--- src/rtl/fsm_key_pkg.sv ---
// fsm_key_pkg: shared state encoding and default key width for the key loader
package fsm_key_pkg;

    localparam int KEY_W_DEF = 8;

    typedef enum logic [2:0] {
        IDLE,
        SHIFT,
        CHECK,
        LOCKED,
        ERROR
    } key_ld_state_t;

endpackage

--- src/rtl/key_shift_reg.sv ---
// key_shift_reg: shadow key register, bit counter and running even-parity accumulator
module key_shift_reg
    import fsm_key_pkg::*;
#(
    parameter int KEY_W = KEY_W_DEF
) (
    input  logic             clk,
    input  logic             rst,
    input  logic             shift_en,
    input  logic             clr,
    input  logic             sdi,
    output logic [KEY_W-1:0] shadow,
    output logic             parity_ok,
    output logic             done
);

    localparam int CNT_W = $clog2(KEY_W + 1);

    logic [CNT_W-1:0] cnt_q;
    logic [KEY_W-1:0] shadow_q, shadow_d;
    logic             par_q;
    logic             last;

    // the counter sitting at KEY_W means the next accepted bit is the parity bit
    assign last      = cnt_q == CNT_W'(KEY_W);
    assign done      = shift_en && last;
    assign shadow    = shadow_q;
    assign parity_ok = ~par_q;

    // place the incoming bit at the index given by the counter; parity bit leaves shadow untouched
    always_comb begin
        shadow_d = shadow_q;
        for (int i = 0; i < KEY_W; i++)
            if (cnt_q == CNT_W'(i)) shadow_d[i] = sdi;
    end

    // clear has priority; the counter saturates at KEY_W, parity folds in every accepted bit
    always_ff @(posedge clk or negedge rst) begin
        if (!rst) begin
            cnt_q    <= '0;
            shadow_q <= '0;
            par_q    <= 1'b0;
        end else if (clr) begin
            cnt_q    <= '0;
            shadow_q <= '0;
            par_q    <= 1'b0;
        end else if (shift_en) begin
            shadow_q <= shadow_d;
            cnt_q    <= last ? cnt_q : cnt_q + CNT_W'(1);
            par_q    <= par_q ^ sdi;
        end
    end

endmodule

--- src/rtl/fsm_key_loader.sv ---
// fsm_key_loader: serial key intake with parity check, gating the downstream controller reset
module fsm_key_loader
    import fsm_key_pkg::*;
#(
    parameter int KEY_W = KEY_W_DEF
) (
    input  logic             clk,
    input  logic             rst,
    input  logic             ld_start,
    input  logic             key_sdi,
    input  logic             key_sin_valid,
    output logic             key_rdy,
    output logic [KEY_W-1:0] key_out,
    output logic             key_valid,
    output logic             key_err,
    output logic             fsm_hold
);

    key_ld_state_t    state_q;
    logic [KEY_W-1:0] key_out_q;
    logic             key_valid_q, key_err_q, fsm_hold_q, key_rdy_q;
    logic [KEY_W-1:0] shadow;
    logic             parity_ok, done, shift_en, clr;

    // a restart request wins over a same-cycle serial bit; CHECK cannot be interrupted
    assign clr      = ld_start && state_q != CHECK;
    assign shift_en = state_q == SHIFT && key_sin_valid && !ld_start;

    assign key_rdy   = key_rdy_q;
    assign key_out   = key_out_q;
    assign key_valid = key_valid_q;
    assign key_err   = key_err_q;
    assign fsm_hold  = fsm_hold_q;

    key_shift_reg #(.KEY_W(KEY_W)) u_shift (
        .clk      (clk),
        .rst      (rst),
        .shift_en (shift_en),
        .clr      (clr),
        .sdi      (key_sdi),
        .shadow   (shadow),
        .parity_ok(parity_ok),
        .done     (done)
    );

    // load sequencing with all outputs registered; key_out only moves when CHECK resolves
    always_ff @(posedge clk or negedge rst) begin
        if (!rst) begin
            state_q     <= IDLE;
            key_out_q   <= '0;
            key_valid_q <= 1'b0;
            key_err_q   <= 1'b0;
            fsm_hold_q  <= 1'b1;
            key_rdy_q   <= 1'b0;
        end else begin
            case (state_q)
                IDLE: if (ld_start) begin
                    state_q   <= SHIFT;
                    key_rdy_q <= 1'b1;
                    key_err_q <= 1'b0;
                end
                SHIFT: if (!ld_start && done) begin
                    state_q   <= CHECK;
                    key_rdy_q <= 1'b0;
                end
                CHECK: begin
                    state_q     <= parity_ok ? LOCKED : ERROR;
                    key_out_q   <= parity_ok ? shadow : '0;
                    key_valid_q <= parity_ok;
                    key_err_q   <= !parity_ok;
                    fsm_hold_q  <= !parity_ok;
                end
                LOCKED: if (ld_start) begin
                    state_q     <= SHIFT;
                    key_rdy_q   <= 1'b1;
                    key_valid_q <= 1'b0;
                    fsm_hold_q  <= 1'b1;
                end
                ERROR: if (ld_start) begin
                    state_q   <= SHIFT;
                    key_rdy_q <= 1'b1;
                    key_err_q <= 1'b0;
                end
                default: begin
                    state_q     <= IDLE;
                    key_rdy_q   <= 1'b0;
                    key_valid_q <= 1'b0;
                    fsm_hold_q  <= 1'b1;
                end
            endcase
        end
    end

endmodule
--- config.mk ---
export PLATFORM = asap7
export DESIGN_NAME = fsm_key_loader
export DESIGN_NICKNAME = d
export VERILOG_FILES = /design/src/rtl/fsm_key_pkg.sv /design/src/rtl/key_shift_reg.sv /design/src/rtl/fsm_key_loader.sv
export SDC_FILE = /design/constraint.sdc
export NUM_CORES = 1
export LEC_CHECK = 0
export BUFFER_PORTS_ARGS = -buffer_cell BUFx2_ASAP7_75t_R
export CORE_ASPECT_RATIO = 1.25
export CORE_MARGIN = 1
export CORE_UTILIZATION = 30
export CORNER = TC
export DETAILED_ROUTE_END_ITERATION = 10
export GPL_ROUTABILITY_DRIVEN = 0
export GPL_TIMING_DRIVEN = 0
export PLACE_DENSITY = 0.55
export SYNTH_ARGS = -nofsm -noshare
export SYNTH_HDL_FRONTEND = slang
export SYNTH_SLANG_ARGS = --single-unit
--- constraint.sdc ---
# times in ps, capacitances in fF
create_clock -name clk -period 317 [get_ports clk]
set_input_delay 31.7 -clock clk [delete_from_list [all_inputs] [get_ports clk]]
set_output_delay 31.7 -clock clk [all_outputs]
set_load 1 [all_outputs]
After elaboration in Yosys (flattened, before gate mapping). Cells that the tools add are included.

Register bits: 28. Latch bits: 0. Memories kept: 0. Output and inout bits: 12. Logic and storage cells: 100. ROM bits: 0. Bits of input ports: 5. RAM bits: 0.

Multiply operators: 0. Muxes and demuxes: 27. Add/subtract/negate cells: 1. Shifts and indexed selects: 0. Reductions and logical operators: 34. Div/mod/pow operators: 0. Eq/ne operators: 18. Bitwise operators: 4. Magnitude comparators: 0.

Operators by type and width (count): two-way mux 8 bit (3); AND reduction 2 bit (12); nonzero test 2 bit (10); equality test 4 x 3 -> 1 bit (second input constant) (4); two-way mux 1 bit (13); two-way mux 4 bit (3); two-way mux 3 bit (3); one-hot mux 1 bit (3 select lines) (3); one-hot mux 3 bit (3 select lines) (1); equality test 4 x 2 -> 1 bit (second input constant) (2); equality test 3 x 2 -> 1 bit (second input constant) (2); != test 2 x 1 -> 1 bit (second input constant) (3); OR reduction 3 bit (2); logical AND 1 bit (5); adder 4 x 1 -> 4 bit (second input constant) (1); equality test 4 x 1 -> 1 bit (second input constant) (1); equality test 4 bit (second input constant) (1); logical NOT 4 bit (1); != test 2 bit (second input constant) (2); equality test 3 x 1 -> 1 bit (second input constant) (1); equality test 3 bit (second input constant) (1); logical NOT 3 bit (1); != test 3 x 2 -> 1 bit (second input constant) (1); inverter 1 bit (3); other kinds (5) (5).

Depth between registers and ports, before layout. Gate-level depths: netlist of run 1.

Word-level depth: 7. Mapped depth: 7. Gate-level depth less buffers: 4.

Hierarchy. From an unflattened synthesis of run 1, not the netlist that was laid out.

Cell total of the unflattened synthesis: 152. Area, all modules: 22.103 sq um.

By module, submodules not included: fsm_key_loader (cells each 81, sequential area each 5.686 sq um, times used 1, area an instance 11.489 sq um); key_shift_reg (cells each 71, sequential area each 4.928 sq um, times used 1, area an instance 10.614 sq um).

Least setup slack after synthesis of run 1. OpenSTA, ideal clock, no wires.

Kind: reg-to-reg. From: reg state_q[0]. To: reg u_shift.shadow_q[5] (netlist: u_shift.shadow[5]). Path slack: 81.5 ps. Buffers on the path: 1. Arrival: 216.7 ps. Stages on the path, launching flop included: 6. Period minus slack after synthesis: 235.5 ps. Required time: 298.2 ps. Library setup time: 18.8 ps. Path through: DFFASRHQNx1 > INVx1 > AND5x2 > BUFx6f > AND5x2 > OA21x2.

Word-level cells in the longest chain between the ends: 5. Elaborated cells between the ends (all ways): 9. Those cells by class: 2 x eq/ne; 1 x mux; 6 x reduce/logical.

RTL lines: from (decl) (RTL line fsm_key_loader.sv:19) `key_ld_state_t state_q;`; from (signal assigned) (RTL line fsm_key_loader.sv:67) `state_q <= parity_ok ? LOCKED : ERROR;`; equality test 3 x 1 -> 1 bit (RTL line fsm_key_loader.sv:27) `assign shift_en = state_q == SHIFT && key_sin_valid && !ld_start;`; logical AND 1 bit (2 in a row) (RTL line fsm_key_loader.sv:27); nonzero test 2 bit (no source line); AND reduction 2 bit (no source line); to (signal assigned) (RTL line key_shift_reg.sv:48) `shadow_q <= shadow_d;`; to (decl) (RTL line key_shift_reg.sv:20) `logic [KEY_W-1:0] shadow_q, shadow_d;`.

Parallel ways exist; a longest one is shown, timed or not. A chain may end at the register's enable or synchronous reset.

Worst setup path after layout of run 1. Same ends and word-level chain as after synthesis.

==> results.json, run 1 <==
{
  "outcome": "finished clean",
  "p_total_uw": 125,
  "syn_area_per_cell_um2": 0.145,
  "utilization_pct": 37.2,
  "hold_viol": 0,
  "final_max_slew_viol_count": 0,
  "path_class": "register to register",
  "cts.sinks": 28,
  "endpoint": "u_shift.shadow[5]",
  "num_rows": 36,
  "drcViolationCount": 0,
  "timing.final.crit_share_pct": 82.2,
  "clk_pin_slew_ps": 49,
  "yosysSeqAreaShare_pct": 43.9,
  "cts_root_buf": "BUFx2",
  "grt_max_degree": 29,
  "finish.net_count": 220,
  "fmax_ghz": 3.84,
  "cp_max_fo": 10,
  "worstPathRequired_ps": 357,
  "instances_no_fill": 286,
  "final.min_clock_period_ps": 260,
  "power_leakage_nw": 22.3,
  "drive_above_1_share_pct": 33.2,
  "place_area_um2": 28.5,
  "synth_largest_area_cell": "DFFASRHQNx1",
  "start_kind": "register",
  "nFillCells": 402,
  "die_area_um2": 121,
  "grt_pass1_vias": 1520,
  "cts_hold_buf": 2,
  "yosysWarningCount": 1,
  "cts_htree_levels": 1,
  "vias": 1603,
  "r2r_cells": 5,
  "ys.flop_type": "DFFASRHQNx1",
  "synth_area_um2": 24.2,
  "wirelength_um": 418,
  "rr_startpoint": "state_q[0]",
  "critPathLaunch": "state_q[0]",
  "worst_hold_slack_ps": 3.40,
  "setup_tns_ps": 0,
  "pin_count": 17,
  "fin_ws_ps": 56.6,
  "insertion_delay_ps": 53,
  "min-delay-path-class": "primary input to async pin",
  "final_antenna_net_count": 0,
  "fin_worst_skew_ps": 4.83,
  "numPlacedInstances": 280,
  "post-synth-top-count-cell": "DFFASRHQNx1",
  "cts_buffer_depth": 2,
  "maxCapViolations": 0,
  "power.density_mw_per_mm2": 4320,
  "synthDistinctLibCells": 31,
  "setup_viol": 0,
  "grt_remaining_overflow": 0,
  "vias_per_cell": 5.60,
  "portBuffers": 14,
  "wl_per_cell_um": 1.46,
  "max_slew_margin_pct": 61.3,
  "vdd_drop_max_mv": 1.55,
  "synth_area_leaders": "DFFASRHQNx1 44%, OA21x2 6.3%, OA31x2 6.3%",
  "groute.usage.overall_pct": 4.53,
  "n_antenna_cell": 0,
  "cts_tree": "built",
  "die_y_um": 12.0,
  "multi_input_area_um2": 10.9,
  "grt_pass1_wl_um": 709,
  "r2r_end": "u_shift.shadow[5]",
  "syn_inst": 167,
  "fin_area_um2": 28.9,
  "ys_ff_latch": 28,
  "r2r_slack_ps": 57,
  "cts_setup_buffers": 0,
  "cts_made_buffers": 3,
  "start_util_pct": 31.1,
  "synthArstFlopShare_pct": 100,
  "coreArea_um2": 77.7,
  "register_area_um2": 10.6,
  "dpl_worst_slack_ps": 61.6,
  "synthTopCellsByCount": "28 x DFFASRHQNx1, 26 x INVx1, 17 x AND3x1",
  "die_w_um": 10.0,
  "rsz0062_at_grt": "no",
  "drt_pass1_iterations": 3,
  "cp-end-kind": "register",
  "dp_hpwl_um": 317,
  "drt_iter0_markers": 39,
  "cts_resized": 0,
  "synth_top_area_share_pct": 43.9,
  "area_delta_synth_final_pct": 19.6,
  "arrival_ps": 300,
  "tightest_slew_ps": 124
}
-- layout by cell type (no fill, tap or decap), types with 2 or more instances in the layout --
cell type / netlist / final
AND2x2: 5 / 5
AND4x2: 4 / 4
OR2x2: 2 / 2
TIEHIx1: 1 / 28
AND5x2: 2 / 2
AND3x1: 17 / 17
DFFASRHQNx1: 28 / 28
NOR2x1: 2 / 2
NAND2x1: 7 / 7
BUFx3: 6 / 6
BUFx6f: 2 / 2
AND5x1: 4 / 4
OR3x1: 6 / 6
AOI21x1: 2 / 2
AO21x1: 14 / 14
INVx1: 26 / 26
OA21x2: 15 / 15
OA31x2: 7 / 7
OAI22x1: 2 / 2
BUFx2: 3 / 22
OA211x2: 2 / 2
-- sequential cells by signal (all words and copies together), names as in the netlist --
signal and cells:
fsm_hold 1, key_valid 1, u_shift.shadow 8, u_shift.par_q 1
u_shift.cnt_q 4, key_err 1, state_q 3, key_out 8
key_rdy 1
-- critical path, cell delays in order (launching register included) --
cell and delay (ps):
DFFASRHQNx1 83, INVx1 31, AND5x2 44, BUFx6f 25
AND5x2 41, OA21x2 22
-- report_power, final --
group	total [mW]	leakage, nW	switching, mW	internal (mW)
logic	0.0198	17.8	0.0131	0.00676
clock network	0.0438	0.281	0.0325	0.0113
registers	0.0614	4.15	0.000413	0.0609
total	0.125	22.3	0.0460	0.0790
-- area by class of cell --
| class | instances | area share (%) |
|---|---|---|
| timing repair buffer | 16 | 4.03 |
| clock buffer | 3 | 0.756 |
| tap | 72 | 7.26 |
| multi-input combinational | 98 | 37.8 |
| sequential | 28 | 36.7 |
| inverter | 28 | 4.49 |
| buffer | 12 | 4.49 |
| tie | 28 | 4.23 |
| clock inverter | 1 | 0.252 |
-- how the worst min path moves through the flow --
stage	depth (start not counted)	endpoint
2_1_floorplan	0	fsm_hold
4_1_cts	2	u_shift.cnt_q[3]
3_5_place_dp	1	key_valid
3_3_place_gp	1	key_valid
5_1_grt	2	key_valid
6_report	2	key_valid
-- kinds of logic (layout without fill, tap and decap cells) --
group,Yosys count,in the layout,synth area share (%)
AOI/OAI and AO/OA,46,46,23.2
and+or+nand+nor,51,51,21.3
buffers and inverters,40,60,10.7
xor gates and xnor gates,1,1,0.723
other,1,28,0.181
DFF,28,28,43.9
-- routing by layer --
| layer | wire length, um | track usage, % | vias to the layer above |
|---|---|---|---|
| M1 | - | - | 637 |
| M2 | 162 | 9.65 | 908 |
| M3 | 223 | 9.64 | 45 |
| M4 | 18 | 0.852 | 13 |
| M5 | 14 | 1.80 | 0 |
| M6 | 0 | 0 | 0 |
| M7 | 0 | 0 | - |
Note: power is estimated with default switching activity, not from simulation.
==> run 2, diff against run 1 <==
Clock period 317 ps to 250 ps, I/O delays scaled along.
==> results.json, run 2 (synthesis gave the netlist of run 1 again) <==
{
  "grt_pass1_vias": 1531,
  "cp-end-kind": "register",
  "vdd_drop_max_mv": 1.90,
  "cp_slowest_cell": "DFFASRHQNx1",
  "drt_iter0_markers": 52,
  "start_kind": "register",
  "cp_max_fo": 10,
  "wl_m3_um": 227,
  "cts_made_buffers": 3,
  "wirelength_um": 423,
  "m2_length_um": 163,
  "cts_buffer_depth": 2,
  "instances_no_fill": 290,
  "power.density_mw_per_mm2": 5430,
  "coreArea_um2": 77.7,
  "groute.usage.overall_pct": 4.60,
  "max_slew_margin_pct": 66.9,
  "insertion_delay_ps": 52,
  "timing.final.crit_share_pct": 97.1,
  "utilization_pct": 37.8,
  "cpMostUsedCell": "AND5x2",
  "setup_viol": 0,
  "hold_viol": 0,
  "die_w_um": 10.0,
  "wl_per_cell_um": 1.46,
  "area_delta_synth_final_pct": 21.5,
  "arrival_ps": 283,
  "grt_remaining_overflow": 0,
  "rsz0062_at_grt": "no",
  "num_rows": 36,
  "die_area_um2": 121,
  "dr_wl_m4_um": 18,
  "top_layer_used": "M5",
  "final_max_slew_viol_count": 0,
  "cp_cell_sequence": "INVx1 > AND5x2 > BUFx6f > AND5x2 > OA21x2",
  "finish.net_count": 224,
  "drcViolationCount": 0,
  "cts_tree": "built",
  "final.min_clock_period_ps": 243,
  "worstPathRequired_ps": 290,
  "grt_pass1_wl_um": 716,
  "vias_per_cell": 5.65,
  "portBuffers": 14,
  "worst_hold_slack_ps": 2.38,
  "p_total_uw": 160,
  "cts_htree_levels": 1,
  "die_y_um": 12.0,
  "path_buf_inv": 2,
  "cts_root_buf": "BUFx2",
  "path_delay_family": "simple AND/OR/NAND/NOR gates",
  "power_leakage_nw": 22.9,
  "pin_count": 17,
  "fin_worst_skew_ps": 4.85,
  "clk_pin_slew_ps": 48,
  "cts.sinks": 28,
  "drt_pass1_iterations": 3,
  "maxCapViolations": 0,
  "grt_max_degree": 24,
  "outcome": "finished clean",
  "dp_hpwl_um": 317,
  "path_class": "register to register",
  "fmax_ghz": 4.12,
  "numPlacedInstances": 280,
  "start_util_pct": 31.1,
  "n_antenna_cell": 0,
  "final_antenna_net_count": 0,
  "slowest_delay_ps": 72,
  "vias": 1639,
  "drive_above_1_share_pct": 34.9,
  "layout_common_cells": "28 x DFFASRHQNx1, 28 x TIEHIx1, 26 x INVx1, 24 x BUFx2, 17 x AND3x1",
  "min-delay-path-class": "primary input to register",
  "setup_tns_ps": 0,
  "tightest_slew_ps": 106
}
run 2: cell types whose count changed in the layout (fill, tap and decap cells not counted):
cell     previous run  this run
BUFx2              22        24
NAND2x2             0         1
BUFx4f              0         1
BUFx6f              2         3
NAND2x1             7         6
run 2: timing repair:
item                       CTS  global route
resized for setup            1             2
pin swaps                    0             1
setup buffers                1             1
hold buffers                 4             0
setup endpoints to repair   10            10
hold endpoints to repair    30             0
gates cloned                 0             0
run 2: cell type report:
type                            instances  area, um^2
Buffer                                 12        1.39
Clock buffer                            3       0.219
Clock inverter                          1      0.0729
Fill cell                             400        48.3
Inverter                               28        1.30
Multi-Input combinational cell         98        11.0
Sequential cell                        28        10.6
Tap cell                               72        2.10
Tie cell                               28        1.22
Timing Repair Buffer                   20        1.49
run 2: power by group:
part / switching [mW] / internal [mW] / leakage (nW)
Combinational: 0.0170 / 0.00954 / 18.5
Clock: 0.0411 / 0.0143 / 0.281
Sequential: 0.000521 / 0.0773 / 4.15
Total: 0.0586 / 0.101 / 22.9
run 2: per-layer routing:
| metal | up-vias | GRT usage [%] |
|---|---|---|
| M3 | 51 | 9.84 |
| M5 | 0 | 1.80 |
| M7 | - | 0 |
| M1 | 645 | - |
| M4 | 13 | 0.852 |
| M6 | 0 | 0 |
| M2 | 930 | 9.75 |
run 2: tightest hold or removal path, stage by stage:
cell and delay [ps]:
BUFx3 19, AOI21x1 11, OA21x2 23
run 2: worst paths after layout:
path | startpoint | end | slack (ps) | cells after the start
min in group asynchronous | rst | state_q[0] | 8 | 3
worst min-delay path | key_sdi | u_shift.par_q | 2 | 3
worst max-delay path | state_q[0] | u_shift.shadow[5] | 7 | 5
worst max register to register | state_q[0] | u_shift.shadow[5] | 7 | 5
max in group asynchronous | rst | u_shift.cnt_q[0] | 172 | 4
worst min register to register | key_out[3] | key_out[3] | 53 | 1
run 2: per-stage QoR:
step | setup slack (ps) | instance area (um^2)
floorplan | 14.5 | 25.4
global placement | -7.05 | 28.5
detailed placement | -5.37 | 28.5
finish | 7.26 | 29.4
CTS | 0.778 | 29.2
global route | 0.435 | 29.4
==> run 3, diff against run 2 <==
Settings changed: SYNTH_HIERARCHICAL from default to 1, SYNTH_MINIMUM_KEEP_SIZE from default to 0.
==> results.json, run 3 <==
{
  "worstPathRequired_ps": 292,
  "vdd_drop_max_mv": 1.86,
  "finish.net_count": 224,
  "p_total_uw": 163,
  "drt_iter0_markers": 52,
  "cts_htree_levels": 1,
  "vias": 1658,
  "power.density_mw_per_mm2": 5530,
  "grt_pass1_vias": 1463,
  "tightest_slew_ps": 99.2,
  "grt_remaining_overflow": 0,
  "min-delay-path-class": "primary input to async pin",
  "drcViolationCount": 0,
  "drive_above_1_share_pct": 44.0,
  "cts_buffer_depth": 2,
  "wirelength_um": 422,
  "timing.final.crit_share_pct": 105,
  "rsz0062_at_grt": "yes",
  "cp_max_fo": 5,
  "num_rows": 35,
  "final_antenna_net_count": 0,
  "groute.usage.overall_pct": 4.62,
  "fin_area_um2": 29.5,
  "max_slew_margin_pct": 69.0,
  "area_delta_synth_final_pct": 33.4,
  "wl_per_cell_um": 1.47,
  "path_class": "register to register",
  "yosysSeqAreaShare_pct": 48.0,
  "n_antenna_cell": 0,
  "layout_common_cells": "28 x DFFASRHQNx1, 28 x TIEHIx1, 24 x INVx1, 24 x BUFx2, 16 x BUFx3",
  "pin_count": 17,
  "fin_worst_skew_ps": 6.38,
  "cp-end-kind": "register",
  "yosysWarningCount": 33,
  "maxCapViolations": 0,
  "setup_tns_ps": -97.6,
  "synthArstFlopShare_pct": 100,
  "syn_area_per_cell_um2": 0.145,
  "arrival_ps": 305,
  "synth_area_leaders": "DFFASRHQNx1 48%, AND3x1 5.1%, INVx1 5.1%",
  "start_util_pct": 30.7,
  "violations": "negative setup slack",
  "power_leakage_nw": 24.2,
  "ys.flop_type": "DFFASRHQNx1",
  "cts_tree": "built",
  "vias_per_cell": 5.76,
  "outcome": "finished with violations",
  "utilization_pct": 41.0,
  "cts_made_buffers": 3,
  "place_area_um2": 27.4,
  "fmax_ghz": 3.81,
  "die_area_um2": 112,
  "post-synth-top-count-cell": "DFFASRHQNx1",
  "final_max_slew_viol_count": 0,
  "cts_root_buf": "BUFx2",
  "coreArea_um2": 72.0,
  "grt_max_degree": 23,
  "synthTopCellsByCount": "28 x DFFASRHQNx1, 26 x INVx1, 13 x AND3x1",
  "start_kind": "register",
  "fin_ws_ps": -12.2,
  "drt_pass1_iterations": 4,
  "synth_top_area_share_pct": 48.0,
  "clk_pin_slew_ps": 51,
  "portBuffers": 16,
  "grt_pass1_wl_um": 669,
  "cts.sinks": 28,
  "die_y_um": 11.6,
  "die_w_um": 9.68,
  "syn_inst": 152,
  "synth_area_um2": 22.1,
  "synthDistinctLibCells": 34,
  "synth_largest_area_cell": "DFFASRHQNx1",
  "final.min_clock_period_ps": 262,
  "ys_ff_latch": 28,
  "hold_viol": 0,
  "setup_viol": 10,
  "dp_hpwl_um": 292,
  "insertion_delay_ps": 53
}
-- run 3: cell types whose count changed in the layout (fill, tap and decap cells not counted), sizes merged, moves of 2 or more --
cell,before,now
AND4,4,0
AND3,17,14
AO32,0,3
INV,29,33
AO33,0,6
OAI22,2,0
OA21,15,8
OR5,1,4
OA31,7,1
BUF,35,48
OR2,2,0
NAND2,7,3
OA222,0,2
-- run 3: critical path: stages (launching register included) --
cell and delay, ps:
DFFASRHQNx1 82, INVx4 16, AND5x2 47, BUFx6f 24
AND5x2 34, OA211x2 28, OA21x2 20
-- run 3: final timing paths --
check                            from                 to  slack, ps  depth (start not counted)
min in group clk             ld_start   u_shift/cnt_q[3]         14                          4
hold / removal                    rst  u_shift/shadow[0]          6                          3
hold reg to reg              fsm_hold           fsm_hold         61                          1
setup / recovery           state_q[0]         state_q[1]        -12                          6
setup reg to reg           state_q[0]         state_q[1]        -12                          6
max in group asynchronous         rst  u_shift/shadow[3]        171                          4
-- run 3: repair_timing --
action / 4_1_cts / 5_1_grt
gates resized for setup: 0 / 2
setup buffers: 13 / 3
pin swaps: 6 / 0
hold buffers: 3 / 1
endpoints found under the hold margin: 27 / 1
setup endpoints to repair: 16 / 14
-- run 3: area by class of cell --
type                            instances  area (um^2)
Tap cell                               70         2.04
Sequential cell                        28         10.6
Inverter                               32         1.60
Buffer                                  9         1.09
Multi-Input combinational cell         81         9.65
Timing Repair Buffer                   36         2.97
Clock inverter                          1       0.0729
Fill cell                             358         42.5
Tie cell                               28         1.22
Clock buffer                            3        0.219
-- run 3: report_power, final --
| part | switching, mW | leakage [nW] | internal, mW | total, mW |
|---|---|---|---|---|
| registers | 0.00158 | 4.10 | 0.0775 | 0.0791 |
| logic | 0.0169 | 19.8 | 0.0116 | 0.0285 |
| clock network | 0.0413 | 0.281 | 0.0143 | 0.0555 |
-- run 3: logic make-up after synthesis --
group / after synthesis / share of synthesized area (%)
AO/OA/AOI/OAI: 40 / 21.8
buffers and inverters: 41 / 11.3
other: 2 / 0.396
flip-flops: 28 / 48.0
AND/OR/NAND/NOR: 41 / 18.5
-- run 3: per-layer routing --
| metal | wire [um] | GRT usage, % |
|---|---|---|
| M6 | 0 | 0 |
| M5 | 15 | 1.78 |
| M3 | 220 | 9.68 |
| M7 | 0 | 0 |
| M2 | 166 | 10.4 |
| M4 | 20 | 0.639 |
-- run 3: stage by stage --
step           instances  hold slack (ps)  setup WS, ps
2_1_floorplan        178            -1.67         -28.5
3_3_place_gp         264             50.2         -47.6
3_5_place_dp         264             50.6         -48.4
4_1_cts              284            0.811         -12.1
5_1_grt              288             8.35         -17.6
6_report             288             5.89         -12.2
